`config.mk`:
```
export PLATFORM = ihp-sg13g2
export DESIGN_NAME = ff_convert_bank
export DESIGN_NICKNAME = d
export VERILOG_FILES = /design/src/rtl/ff_convert_pkg.sv /design/src/rtl/ff_convert_cell.sv /design/src/rtl/ff_convert_bank.sv
export SDC_FILE = /design/constraint.sdc
export NUM_CORES = 1
export LEC_CHECK = 0
export BUFFER_PORTS_ARGS = -buffer_cell sg13g2_buf_2
export CAP_MARGIN = 20
export CORE_AREA = 18 18 131 134
export DETAILED_ROUTE_END_ITERATION = 8
export DIE_AREA = 0 0 149 152
export PLACE_DENSITY = 0.56
export SYNTH_ARGS = -nofsm -noshare
export SYNTH_HDL_FRONTEND = slang
export SYNTH_SLANG_ARGS = --single-unit
```
`constraint.sdc`:
```
create_clock -name clk -period 2.1 [get_ports clk]
set_input_delay 0.315 -clock clk [delete_from_list [all_inputs] [get_ports clk]]
set_output_delay 0.315 -clock clk [all_outputs]
set_load 0.05 [all_outputs]
```
`src/rtl/ff_convert_pkg.sv`:
```
// ff_convert_pkg: shared types and the per-bit next-state function.
//   ff_mode_t : D / T / JK / SR selection.
//   next_bit  : returns {q_next, illegal}. The illegal flag is only raised for
//               the SR S=R=1 combination, where the bit holds.
package ff_convert_pkg;

    typedef enum logic [1:0] {
        MODE_D  = 2'b00,
        MODE_T  = 2'b01,
        MODE_JK = 2'b10,
        MODE_SR = 2'b11
    } ff_mode_t;

    function automatic logic [1:0] next_bit(ff_mode_t mode, logic q, logic a, logic b);
        logic nq;
        logic ill;
        nq  = q;
        ill = 1'b0;
        case (mode)
            MODE_D:  nq = a;
            MODE_T:  nq = q ^ a;
            MODE_JK: begin
                case ({a, b})
                    2'b00:   nq = q;
                    2'b01:   nq = 1'b0;
                    2'b10:   nq = 1'b1;
                    default: nq = ~q;
                endcase
            end
            default: begin
                case ({a, b})
                    2'b00:   nq = q;
                    2'b01:   nq = 1'b0;
                    2'b10:   nq = 1'b1;
                    default: begin
                        nq  = q;
                        ill = 1'b1;
                    end
                endcase
            end
        endcase
        return {nq, ill};
    endfunction

endpackage

```
`src/rtl/ff_convert_cell.sv`:
```
// ff_convert_cell: one bit of the conversion bank.
//   clk, rst (async, active-low), en : clock / reset / enable
//   mode, a, b                       : conversion mode and per-bit operands
//   q       : flop state
//   q_next  : value the flop takes on an enabled edge
//   illegal : SR S=R=1 seen on this bit (combinational)
module ff_convert_cell
    import ff_convert_pkg::*;
#(
    parameter logic RESET_BIT = 1'b0
) (
    input  logic     clk,
    input  logic     rst,
    input  logic     en,
    input  ff_mode_t mode,
    input  logic     a,
    input  logic     b,
    output logic     q,
    output logic     q_next,
    output logic     illegal
);

    logic       q_q;
    logic       q_d;
    logic [1:0] nb;

    assign nb      = next_bit(mode, q_q, a, b);
    assign q_next  = nb[1];
    assign illegal = nb[0];
    assign q_d     = en ? q_next : q_q;
    assign q       = q_q;

    always_ff @(posedge clk or negedge rst) begin
        if (!rst) q_q <= RESET_BIT;
        else      q_q <= q_d;
    end

endmodule

```
`src/rtl/ff_convert_bank.sv`:
```
// ff_convert_bank: WIDTH-bit bank of mode-configurable flops.
//   clk, rst (async, active-low)  : clock / reset
//   en                            : apply next-state function (0 = everything holds)
//   mode                          : 00 D, 01 T, 10 JK, 11 SR
//   a, b                          : D/T/J/S and K/R operands
//   clr_cnt                       : synchronous clear of chg_cnt, beats increment
//   q, q_n                        : state and its complement
//   chg                           : bits that changed at the previous enabled edge
//   chg_cnt                       : saturating count of edges that changed q
//   sr_err                        : last enabled SR edge had some bit with S=R=1
module ff_convert_bank
    import ff_convert_pkg::*;
#(
    parameter int               WIDTH     = 8,
    parameter logic [WIDTH-1:0] RESET_VAL = '0,
    parameter int               CNT_W     = 8
) (
    input  logic             clk,
    input  logic             rst,
    input  logic             en,
    input  logic [1:0]       mode,
    input  logic [WIDTH-1:0] a,
    input  logic [WIDTH-1:0] b,
    input  logic             clr_cnt,
    output logic [WIDTH-1:0] q,
    output logic [WIDTH-1:0] q_n,
    output logic [WIDTH-1:0] chg,
    output logic [CNT_W-1:0] chg_cnt,
    output logic             sr_err
);

    localparam logic [CNT_W-1:0] CNT_ONE = CNT_W'(1);
    localparam logic [CNT_W-1:0] CNT_MAX = '1;

    ff_mode_t         mode_e;
    logic [WIDTH-1:0] q_next;
    logic [WIDTH-1:0] illegal;
    logic [WIDTH-1:0] diff;

    logic [WIDTH-1:0] chg_q, chg_d;
    logic [CNT_W-1:0] cnt_q, cnt_d;
    logic             sr_err_q, sr_err_d;

    assign mode_e = ff_mode_t'(mode);

    for (genvar i = 0; i < WIDTH; i++) begin : g_cell
        ff_convert_cell #(
            .RESET_BIT(RESET_VAL[i])
        ) u_cell (
            .clk    (clk),
            .rst    (rst),
            .en     (en),
            .mode   (mode_e),
            .a      (a[i]),
            .b      (b[i]),
            .q      (q[i]),
            .q_next (q_next[i]),
            .illegal(illegal[i])
        );
    end

    assign diff = q_next ^ q;

    always_comb begin
        chg_d    = chg_q;
        sr_err_d = sr_err_q;
        cnt_d    = cnt_q;
        if (en) begin
            chg_d    = diff;
            // illegal is only ever raised in SR mode, the mode check is kept explicit
            sr_err_d = (mode_e == MODE_SR) && (|illegal);
        end
        if (clr_cnt)
            cnt_d = '0;
        else if (en && (|diff) && (cnt_q != CNT_MAX))
            cnt_d = cnt_q + CNT_ONE;
    end

    always_ff @(posedge clk or negedge rst) begin
        if (!rst) begin
            chg_q    <= '0;
            cnt_q    <= '0;
            sr_err_q <= 1'b0;
        end else begin
            chg_q    <= chg_d;
            cnt_q    <= cnt_d;
            sr_err_q <= sr_err_d;
        end
    end

    assign q_n     = ~q;
    assign chg     = chg_q;
    assign chg_cnt = cnt_q;
    assign sr_err  = sr_err_q;

endmodule

```
==> metrics.md, run 1 <==
| Metric | Value |
|---|---|
| Status | completed |
| Req. time, crit path | 2.19 ns |
| Fin crit share | 0.7273 |
| Num CTS Buffers | 5 |
| Startpoint type of the worst setup path | input port |
| Core Footprint | 12740 sq um |
| Crit end category | register |
| Area of the multi-input gates | 1974 sq um |
| Clock Tree Buf Depth | 2 |
| Worst hold path startpoint | chg[4] |
| Initial Util | 0.2950 |
| Clock latency at the later pin of the worst-skew pair | 0.20 ns |
| Worst setup path class | input port to register |
| Post-cts sizing count | 0 |
| Final hold viol count | 0 |
| Tapcells | 0 |
| Synth Cell Area | 3758 sq um |
| Global Route Usage Sum | 0.04853 |
| DR vias/cell | 6.018 |
| FF/Latch Area | 1225 sq um |
| Iter 0 DRT Violations | 153 |
| Total power draw | 1.373 mW |
| R2R Path End | chg_cnt[3] |
| Final min period | 1.527 ns |
| Distinct cells, synth | 27 |
| Die height | 152 um |
| CTS Hold Bufs | 0 |
| Max-fanout violation count | 0 |
| DRT Pass-1 Iters | 4 |
| Share of cells above drive strength 1 | 0.1964 |
| I/O Pins | 55 |
| WL final | 8.175 mm |
| Hold path depth | 2 |
| Post-Layout Cell Count | 331 |
| Leakage Power | 544.7 nW |
| Clk sinks | 25 |
| Post-CTS Setup Inserts | 0 |
| Measured slew at the worst slew-check pin | 0.2486 ns |
| GR Overflow Total | 0 |
| Number of global-route vias before repair | 2024 |
| Final WS setup | 0.5726 ns |
| Clk_skew | 0.008853 ns |
| Relative slew slack | 0.9009 |
| Worst min-delay path class | register to register |
| Most used cells in the layout excluding fill and tap cells | buf_2, buf_1, o21ai_1 |
| Post-DP Area | 4061 sq um |
| Hold Slack | 0.2949 ns |
| Fin util | 0.3258 |
| Max Slew Vio Count | 0 |
| Hpwl dp | 6.533 mm |
| Antenna Cells | 0 |
| Critical Path AT | 1.62 ns |
| Syn Inst Count | 267 |
| R2r setup slk | 0.67 ns |
| RSZ-0062 raised after global routing | false |
| Placed Cells | 323 |
| Post-Syn Nets | 289 |
| Die ar. | 22650 sq um |
| Syn_area_per_cell | 14.07 sq um |
| Worst reg2reg startpoint | g_cell[3].u_cell.q |
| Drt drc | 0 |
| Antenna violations before repair | 0 |
| First-pass GRT wire length | 12.62 mm |
| Peak supply drop | 3.815 mV |
| Seq/Total Area, Yosys | 0.3260 |
| Reg2reg path depth | 6 |
| Design area | 4150 sq um |
| Final setup viols | 0 |
| Hold EP | chg[4] |
| Area Overhead vs Synth | 10.43% |
| Max-cap viol count | 0 |
| GP Congestion | 0.4928 |
| Max frequency | 654.7 MHz |
| Synth Register Bits | 25 |
| Vias post-DR | 1992 |
| WL/cell | 24.70 um |
| Pre-CTS setup slack | 0.3666 ns |
| Synth warnings | 1 |
| Chip width | 149 um |
| Setup_tns | 0 ns |
| Fillers | 895 |
| Total number of H-tree levels | 2 |
| Largest net degree at the start of global routing | 9 |
| Critical path peak fanout | 8 |
| Pwr/cell area | 330.9 nW/um^2 |
| Final #Nets | 352 |
| Leading cell type in the layout, fill and taps excluded | buf_2 |
| Final ANT Viol Nets | 0 |
| CTS clk-pin slew, worst paths | 0.05 ns |
| Port Buffers | 54 |
| CTS tree | done |
| Row count | 30 |
| CTS root buf | buf_4 |
## worst max-delay path: stages
cell	delay (ns)
buf_2	0.07
buf_1	0.11
buf_1	0.17
and4_1	0.18
a221oi_1	0.05
a22oi_1	0.11
and4_1	0.27
buf_1	0.16
o21ai_1	0.09
and2_1	0.08
## flip-flops by register name (all words and copies together) (netlist names)
| register | flops |
|---|---|
| chg | 8 |
| chg_cnt | 8 |
| g_cell.u_cell.q | 8 |
| sr_err | 1 |
## cell usage after synthesis
cell type / n / area [sq um]
nand3_1: 20 / 181.4
buf_4: 3 / 43.55
nor3_2: 2 / 32.66
dfrbpq_1: 25 / 1225
or3_1: 1 / 12.70
nor4_1: 1 / 10.89
and4_1: 10 / 145.2
inv_1: 24 / 130.6
buf_2: 1 / 9.072
a21o_1: 8 / 101.6
buf_8: 11 / 259.5
nand2_1: 26 / 188.7
mux2_1: 12 / 217.7
nor2_2: 1 / 10.89
and3_2: 1 / 12.70
a22oi_1: 16 / 173.6
a21oi_1: 3 / 27.22
nand4_1: 3 / 32.66
a221oi_1: 8 / 116.1
nand3b_1: 10 / 127.0
nor2b_1: 11 / 99.79
nor2_1: 5 / 36.29
nand2b_1: 8 / 72.58
o21ai_1: 29 / 263.1
buf_1: 16 / 116.1
nand2_2: 1 / 10.89
and2_1: 11 / 99.79
## worst max path at each step
stage | start | endpoint | slack (ns) | depth (start not counted)
2_1_floorplan | g_cell[5].u_cell.q | chg_cnt[3] | 0.82 | 6
3_3_place_gp | mode[0] | chg_cnt[6] | 0.39 | 10
3_5_place_dp | mode[0] | chg_cnt[7] | 0.37 | 10
4_1_cts | mode[0] | chg_cnt[7] | 0.58 | 10
5_1_grt | mode[0] | chg_cnt[7] | 0.44 | 10
6_report | mode[0] | chg_cnt[7] | 0.57 | 10
## kinds of logic after synthesis
kind of cell | share of synthesized area
compound gates | 0.1814
buf+inv | 0.1487
flops | 0.3260
mux | 0.05795
simple gates | 0.2859
## power by group
| part | total, mW | internal, mW | switching [mW] |
|---|---|---|---|
| Clock | 0.206 | 0.0926 | 0.113 |
| Combinational | 0.427 | 0.141 | 0.286 |
| Sequential | 0.741 | 0.707 | 0.0331 |
| Total | 1.37 | 0.941 | 0.432 |
## final cells by class
class / instances / share of cell area
inverter: 24 / 0.03148
clock buffer: 5 / 0.01749
clock inverter: 3 / 0.003935
timing repair buffer: 87 / 0.1762
multi-input combinational: 187 / 0.4757
sequential: 25 / 0.2951
## layer usage
metal   GRT usage  wire length (um)  vias up
Metal3    0.07320              3479       17
Metal5          0                 0        -
Metal1          -                 -     1074
Metal2     0.1262              4621      901
Metal4          0                73        0
(Power assumes the default switching activity.)
==> run 2: changes to the inputs <==
==> constraint.sdc (replaced) <==
create_clock -name clk -period 1.5 [get_ports clk]
set_input_delay 0.225 -clock clk [delete_from_list [all_inputs] [get_ports clk]]
set_output_delay 0.225 -clock clk [all_outputs]
set_load 0.05 [all_outputs]
==> run 2 against run 1 <==
- power is 41% higher
- worst setup slack worse by 0.44 ns
- via count increased by 2.9%
- critical path depth is 3 lower
- sequential power increased by 40%
- global-route usage increased by 0.30 points
- wire length rose by 2.9%
- hold slack worse by 0.037 ns
- critical path type is now register to register
- critical endpoint is now chg_cnt[1]
- highest routed layer unchanged
==> metrics.md, run 2 (synthesis gave the netlist of run 1 again) <==
| Metric | Value |
|---|---|
| Status | completed |
| Leading cell type in the layout, fill and taps excluded | buf_2 |
| Setup_tns | 0 ns (unchanged) |
| Chip width | 149 um (unchanged) |
| Slowest stage delay, CP | 0.25 ns (-0.02 ns) |
| CTS clk-pin slew, worst paths | 0.05 ns (about the same) |
| Clk sinks | 25 (unchanged) |
| Iter 0 DRT Violations | 96 (-37%) |
| Fillers | 883 (-1.3%) |
| Hold Slack | 0.2580 ns (-0.03696 ns) |
| Die ar. | 22650 sq um (unchanged) |
| Antenna Cells | 0 (unchanged) |
| Req. time, crit path | 1.58 ns (-0.61 ns) |
| Leakage Power | 542.9 nW (-0.33%) |
| GR Overflow Total | 0 (unchanged) |
| Number of global-route vias before repair | 2082 (+2.9%) |
| Crit end category | register |
| Largest net degree at the start of global routing | 9 (unchanged) |
| Clk_skew | 0.008392 ns (-0.0004610 ns) |
| DR vias/cell | 6.026 (+0.14%) |
| Die height | 152 um (unchanged) |
| WL final | 8.414 mm (+2.9%) |
| GP Congestion | 0.4974 (+0.93%) |
| Core Footprint | 12740 sq um (unchanged) |
| Hpwl dp | 6.801 mm (+4.1%) |
| Measured slew at the worst slew-check pin | 0.2673 ns (+0.01874 ns) |
| Final setup viols | 0 (unchanged) |
| First-pass GRT wire length | 13.26 mm (+5.0%) |
| Critical Path AT | 1.45 ns (-0.17 ns) |
| Fin crit share | 0.9094 |
| Worst min-delay path class | input port to register |
| Final ANT Viol Nets | 0 (unchanged) |
| Antenna violations before repair | 0 (unchanged) |
| Num CTS Buffers | 5 (unchanged) |
| Most used cells in the layout excluding fill and tap cells | buf_2, buf_1, o21ai_1 |
| CTS root buf | buf_4 |
| Worst setup path class | register to register |
| Highest-delay cell along the critical path | a221oi_1 |
| Vias post-DR | 2049 (+2.9%) |
| Initial Util | 0.2950 (unchanged) |
| CTS Hold Bufs | 0 (unchanged) |
| Max frequency | 733.1 MHz |
| Post-cts sizing count | 0 (unchanged) |
| Clock latency at the later pin of the worst-skew pair | 0.20 ns (about the same) |
| Critical path peak fanout | 5 (-3) |
| Tapcells | 0 (unchanged) |
| Post-Layout Cell Count | 340 (+2.7%) |
| Final #Nets | 361 (+2.6%) |
| Peak supply drop | 3.311 mV (-13%) |
| Delay-heaviest family, CP | compound AO/OA/AOI/OAI gates |
| Critical path buffer and inverter count | 2 (-2) |
| Area Overhead vs Synth | 12.70% |
| Pwr/cell area | 456.5 nW/um^2 (+38%) |
| Drt drc | 0 (unchanged) |
| Share of cells above drive strength 1 | 0.2147 (+0.01833) |
| Fin util | 0.3325 (+0.006696) |
| Max-fanout violation count | 0 (unchanged) |
| Final hold viol count | 0 (unchanged) |
| RSZ-0062 raised after global routing | false |
| Port Buffers | 54 (unchanged) |
| Clock Tree Buf Depth | 2 (unchanged) |
| Max-cap viol count | 0 (unchanged) |
| I/O Pins | 55 (unchanged) |
| Relative slew slack | 0.8934 (-0.007476) |
| Critical path, cell by cell | inv_1 -> a221oi_1 -> a22oi_1 -> and4_1 -> buf_2 -> nor3_2 -> mux2_1 |
| Total number of H-tree levels | 2 (unchanged) |
| Final min period | 1.364 ns |
| Startpoint type of the worst setup path | register |
| Max Slew Vio Count | 0 (unchanged) |
| DRT Pass-1 Iters | 4 (unchanged) |
| CTS tree | done |
| Row count | 30 (unchanged) |
| Global Route Usage Sum | 0.05157 (+0.003036) |
| Post-CTS Setup Inserts | 0 (unchanged) |
| WL/cell | 24.75 um (+0.20%) |
| Placed Cells | 332 (+2.8%) |
-- run 2: metrics by stage --
stage | setup WS, ns | power [mW] | instance area (sq um)
floorplan | 0.2220 | 1.492 | 3758
global placement | 0.04004 | 1.658 | 4146
finish | 0.1359 | 1.933 | 4235
global route | 0.009017 | 2.035 | 4235
detailed placement | 0.01733 | 1.667 | 4146
CTS | 0.1365 | 1.959 | 4235
-- run 2: power breakdown --
group	switching [mW]	internal, mW
sequential	0.0475	0.991
combinational	0.402	0.206
clock	0.157	0.130
-- run 2: worst paths after layout --
check / cells after the start / end / startpoint / slack [ns]
hold / removal: 3 / chg_cnt[3] / clr_cnt / 0.26
hold reg to reg: 2 / chg[5] / chg[5] / 0.29
min in group asynchronous: 1 / g_cell[5].u_cell.q / rst / 0.28
max in group asynchronous: 2 / chg_cnt[5] / rst / 0.88
setup reg to reg: 7 / chg_cnt[1] / g_cell[6].u_cell.q / 0.14
setup / recovery: 7 / chg_cnt[1] / g_cell[6].u_cell.q / 0.14
-- run 2: area by class of cell --
class,count,area (sq um),share of cell area
Multi-Input combinational cell,187,1974,0.4662
Sequential cell,25,1225,0.2892
Timing Repair Buffer,96,816.5,0.1928
Inverter,24,130.6,0.03085
Clock buffer,5,72.58,0.01714
Clock inverter,3,16.33,0.003856
-- run 2: tightest hold or removal path: stages --
cell,delay [ns]
buf_2,0.06
nor2b_1,0.03
mux2_1,0.10
-- run 2: routing by layer --
metal,up-vias,GRT usage,wire length [um],part of all wire
Metal1,1094,-,-,-
Metal2,916,0.1302,4541,0.54
Metal3,39,0.07980,3632,0.43
Metal4,0,0.001387,240,0.029
Metal5,-,0,0,0
==> run 3: changes to the inputs <==
--- a/config.mk
+++ b/config.mk
@@ -7,10 +7,11 @@
 export LEC_CHECK = 0
 export BUFFER_PORTS_ARGS = -buffer_cell sg13g2_buf_2
 export CAP_MARGIN = 20
-export CORE_AREA = 18 18 131 134
+export CORE_AREA = 18 18 111 114
 export DETAILED_ROUTE_END_ITERATION = 8
-export DIE_AREA = 0 0 149 152
-export PLACE_DENSITY = 0.56
+export DIE_AREA = 0 0 129 132
+export PLACE_DENSITY = 0.75
+export RECOVER_POWER = 50
 export SYNTH_ARGS = -nofsm -noshare
 export SYNTH_HDL_FRONTEND = slang
 export SYNTH_SLANG_ARGS = --single-unit
==> run 3 against run 2 <==
- fmax rose by 1.8%
- hold slack worse by 0.020 ns
- final area fell by 0.34%
- sequential power about the same
- via count is essentially flat
- clock skew up 0.00083 ns
- sequential share of layout area up 0.10 points
- clock power down 2%
- die area is 25% lower
- wire length decreased by 7.5%
- power decreased by 1.2%
- critical path type unchanged
- largest cell class unchanged
- largest power group unchanged
- highest routed layer unchanged
==> metrics.md, run 3 (synthesis gave the netlist of run 1 again) <==
| Metric | Value |
|---|---|
| Final min period | 1.340 ns (-0.02450 ns) |
| Critical path peak fanout | 5 (unchanged) |
| WL/cell | 22.83 um (-7.7%) |
| DRT Pass-1 Iters | 4 (unchanged) |
| GR Overflow Total | 0 (unchanged) |
| RSZ-0062 raised after global routing | false |
| Peak supply drop | 4.484 mV (+35%) |
| Worst setup path class | register to register |
| Design area | 4220 sq um (-0.34%) |
| Post-CTS Setup Inserts | 0 (unchanged) |
| Clock Tree Buf Depth | 2 (unchanged) |
| Clk sinks | 25 (unchanged) |
| Number of global-route vias before repair | 2064 (-0.86%) |
| Most used cells in the layout excluding fill and tap cells | buf_1, buf_2, o21ai_1 |
| Num CTS Buffers | 5 (unchanged) |
| Antenna violations before repair | 0 (unchanged) |
| Worst hold path startpoint | a[1] |
| CTS clk-pin slew, worst paths | 0.05 ns (about the same) |
| Largest net degree at the start of global routing | 9 (unchanged) |
| WL final | 7.785 mm (-7.5%) |
| Leading cell type in the layout, fill and taps excluded | buf_1 |
| Total power draw | 1.910 mW (-1.2%) |
| Critical Path AT | 1.42 ns (-0.03 ns) |
| Clk pwr share | 0.147 (about the same) |
| Req. time, crit path | 1.58 ns (about the same) |
| Final WS setup | 0.1604 ns (+0.02450 ns) |
| Final ANT Viol Nets | 0 (unchanged) |
| R2r setup slk | 0.16 ns (+0.02 ns) |
| Crit end category | register |
| Chip width | 129 um (-13%) |
| Worst min-delay path class | input port to register |
| CTS Hold Bufs | 0 (unchanged) |
| Startpoint type of the worst setup path | register |
| Pre-CTS setup slack | -0.0005544 ns (-0.01788 ns) |
| Post-cts sizing count | 0 (unchanged) |
| Global Route Usage Sum | 0.06324 (+0.01167) |
| Relative slew slack | 0.9066 (+0.01324) |
| I/O Pins | 55 (unchanged) |
| Reg2reg path depth | 6 (-1) |
| Fin util | 0.4821 (+0.1496) |
| DR vias/cell | 6.015 (-0.20%) |
| GP Congestion | 0.5010 (+0.72%) |
| Max-cap viol count | 0 (unchanged) |
| First-pass GRT wire length | 12.43 mm (-6.2%) |
| Slowest stage delay, CP | 0.24 ns (about the same) |
| Tapcells | 0 (unchanged) |
| Area Overhead vs Synth | 12.31% |
| Drt drc | 0 (unchanged) |
| Fraction of power consumed by sequential logic | 0.542 (+0.005) |
| Switch Pwr | 0.5950 mW (-1.9%) |
| Post-DP Area | 4160 sq um (+0.35%) |
| Hold path depth | 3 (unchanged) |
| Status | completed |
| R2R Path End | chg_cnt[3] |
| Setup_tns | 0 ns (unchanged) |
| Hpwl dp | 6.254 mm (-8.0%) |
| Max Slew Vio Count | 0 (unchanged) |
| Row count | 25 (-17%) |
| Clk_skew | 0.009220 ns (+0.0008277 ns) |
| Die ar. | 17030 sq um (-25%) |
| Measured slew at the worst slew-check pin | 0.2341 ns (-0.03320 ns) |
| Max frequency | 746.5 MHz (+1.8%) |
| Max-fanout violation count | 0 (unchanged) |
| Port Buffers | 54 (unchanged) |
| Critical path, cell by cell | inv_1 -> a221oi_1 -> a22oi_1 -> and4_1 -> nor4_1 -> mux2_1 |
| Clock latency at the later pin of the worst-skew pair | 0.20 ns (about the same) |
| Total number of H-tree levels | 2 (unchanged) |
| Pint | 1.315 mW (-0.81%) |
| Final setup viols | 0 (unchanged) |
| Core Footprint | 8754 sq um (-31%) |
| CTS tree | done |
| Leakage Power | 297.9 nW (-45%) |
| Final hold viol count | 0 (unchanged) |
| Logic pwr share | 0.311 (-0.004) |
| Share of cells above drive strength 1 | 0.1554 (-0.05928) |
| Vias post-DR | 2051 (+0.098%) |
| Pwr/cell area | 452.7 nW/um^2 (-0.84%) |
| CTS root buf | buf_4 |
| Iter 0 DRT Violations | 134 (+40%) |
| Highest-delay cell along the critical path | a221oi_1 |
| Switching share of power | 0.3115 (-0.002421) |
| Antenna Cells | 0 (unchanged) |
| Die height | 132 um (-13%) |
| Hold EP | g_cell[1].u_cell.q |
| Initial Util | 0.4292 (+0.1342) |
| Worst reg2reg startpoint | g_cell[1].u_cell.q |
| Fin crit share | 0.8931 (-0.01633) |
| Final #Nets | 362 (+0.28%) |
==> run 3: changes by cell type in the layout (fill, tap and decap cells not counted), sizes merged <==
cell / before / now
buf: 101 / 102
==> run 3: worst max-delay path by stage <==
stage,start,endpoint,slack (ns),depth (start not counted)
2_1_floorplan,g_cell[5].u_cell.q,chg_cnt[3],0.22,6
6_report,g_cell[1].u_cell.q,chg_cnt[3],0.16,6
5_1_grt,g_cell[1].u_cell.q,chg_cnt[3],0.03,6
3_3_place_gp,mode[0],chg_cnt[3],-0.0005,8
3_5_place_dp,mode[0],chg_cnt[3],-0.0006,8
4_1_cts,g_cell[1].u_cell.q,chg_cnt[3],0.15,6
==> run 3: cell type report <==
type                    instances  area (sq um)
inverters                      24         130.6
fillers                       557          4534
repair buffers                 97         802.0
multi-input cells             187          1974
flip-flops and latches         25          1225
clock inverters                 3         16.33
clock buffers                   5         72.58
==> run 3: routing by layer <==
layer	up-vias	track usage	wire [um]
Metal1	1094	-	-
Metal2	923	0.1566	4090
Metal3	34	0.1016	3540
Metal4	0	0	153
Metal5	-	0	0
==> run 3: critical path, delay by kind of cell, from the launching register on <==
| kind | cells | cell delay [ns] |
|---|---|---|
| AOI/OAI and AO/OA | 2 | 0.36 |
| and+or+nand+nor | 2 | 0.34 |
| DFF | 1 | 0.23 |
| muxes | 1 | 0.20 |
| buffers and inverters | 1 | 0.09 |
==> run 3: power by group through the flow <==
| stage | combinational, mW | clock [mW] | sequential (mW) |
|---|---|---|---|
| after global routing | 0.646 | 0.312 | 1.05 |
| after detailed placement | 0.608 | 0 | 1.05 |
| final | 0.594 | 0.281 | 1.04 |
| after CTS | 0.609 | 0.287 | 1.04 |
| after global placement | 0.600 | 0 | 1.05 |
| after floorplan | 0.389 | 0 | 1.10 |
==> run 3: stage by stage <==
stage / std cells / hold WS [ns]
after floorplan: 267 / 0.3220
final: 341 / 0.2376
after global placement: 333 / 0.2806
after CTS: 341 / 0.2282
after detailed placement: 333 / 0.2802
after global routing: 341 / 0.2319
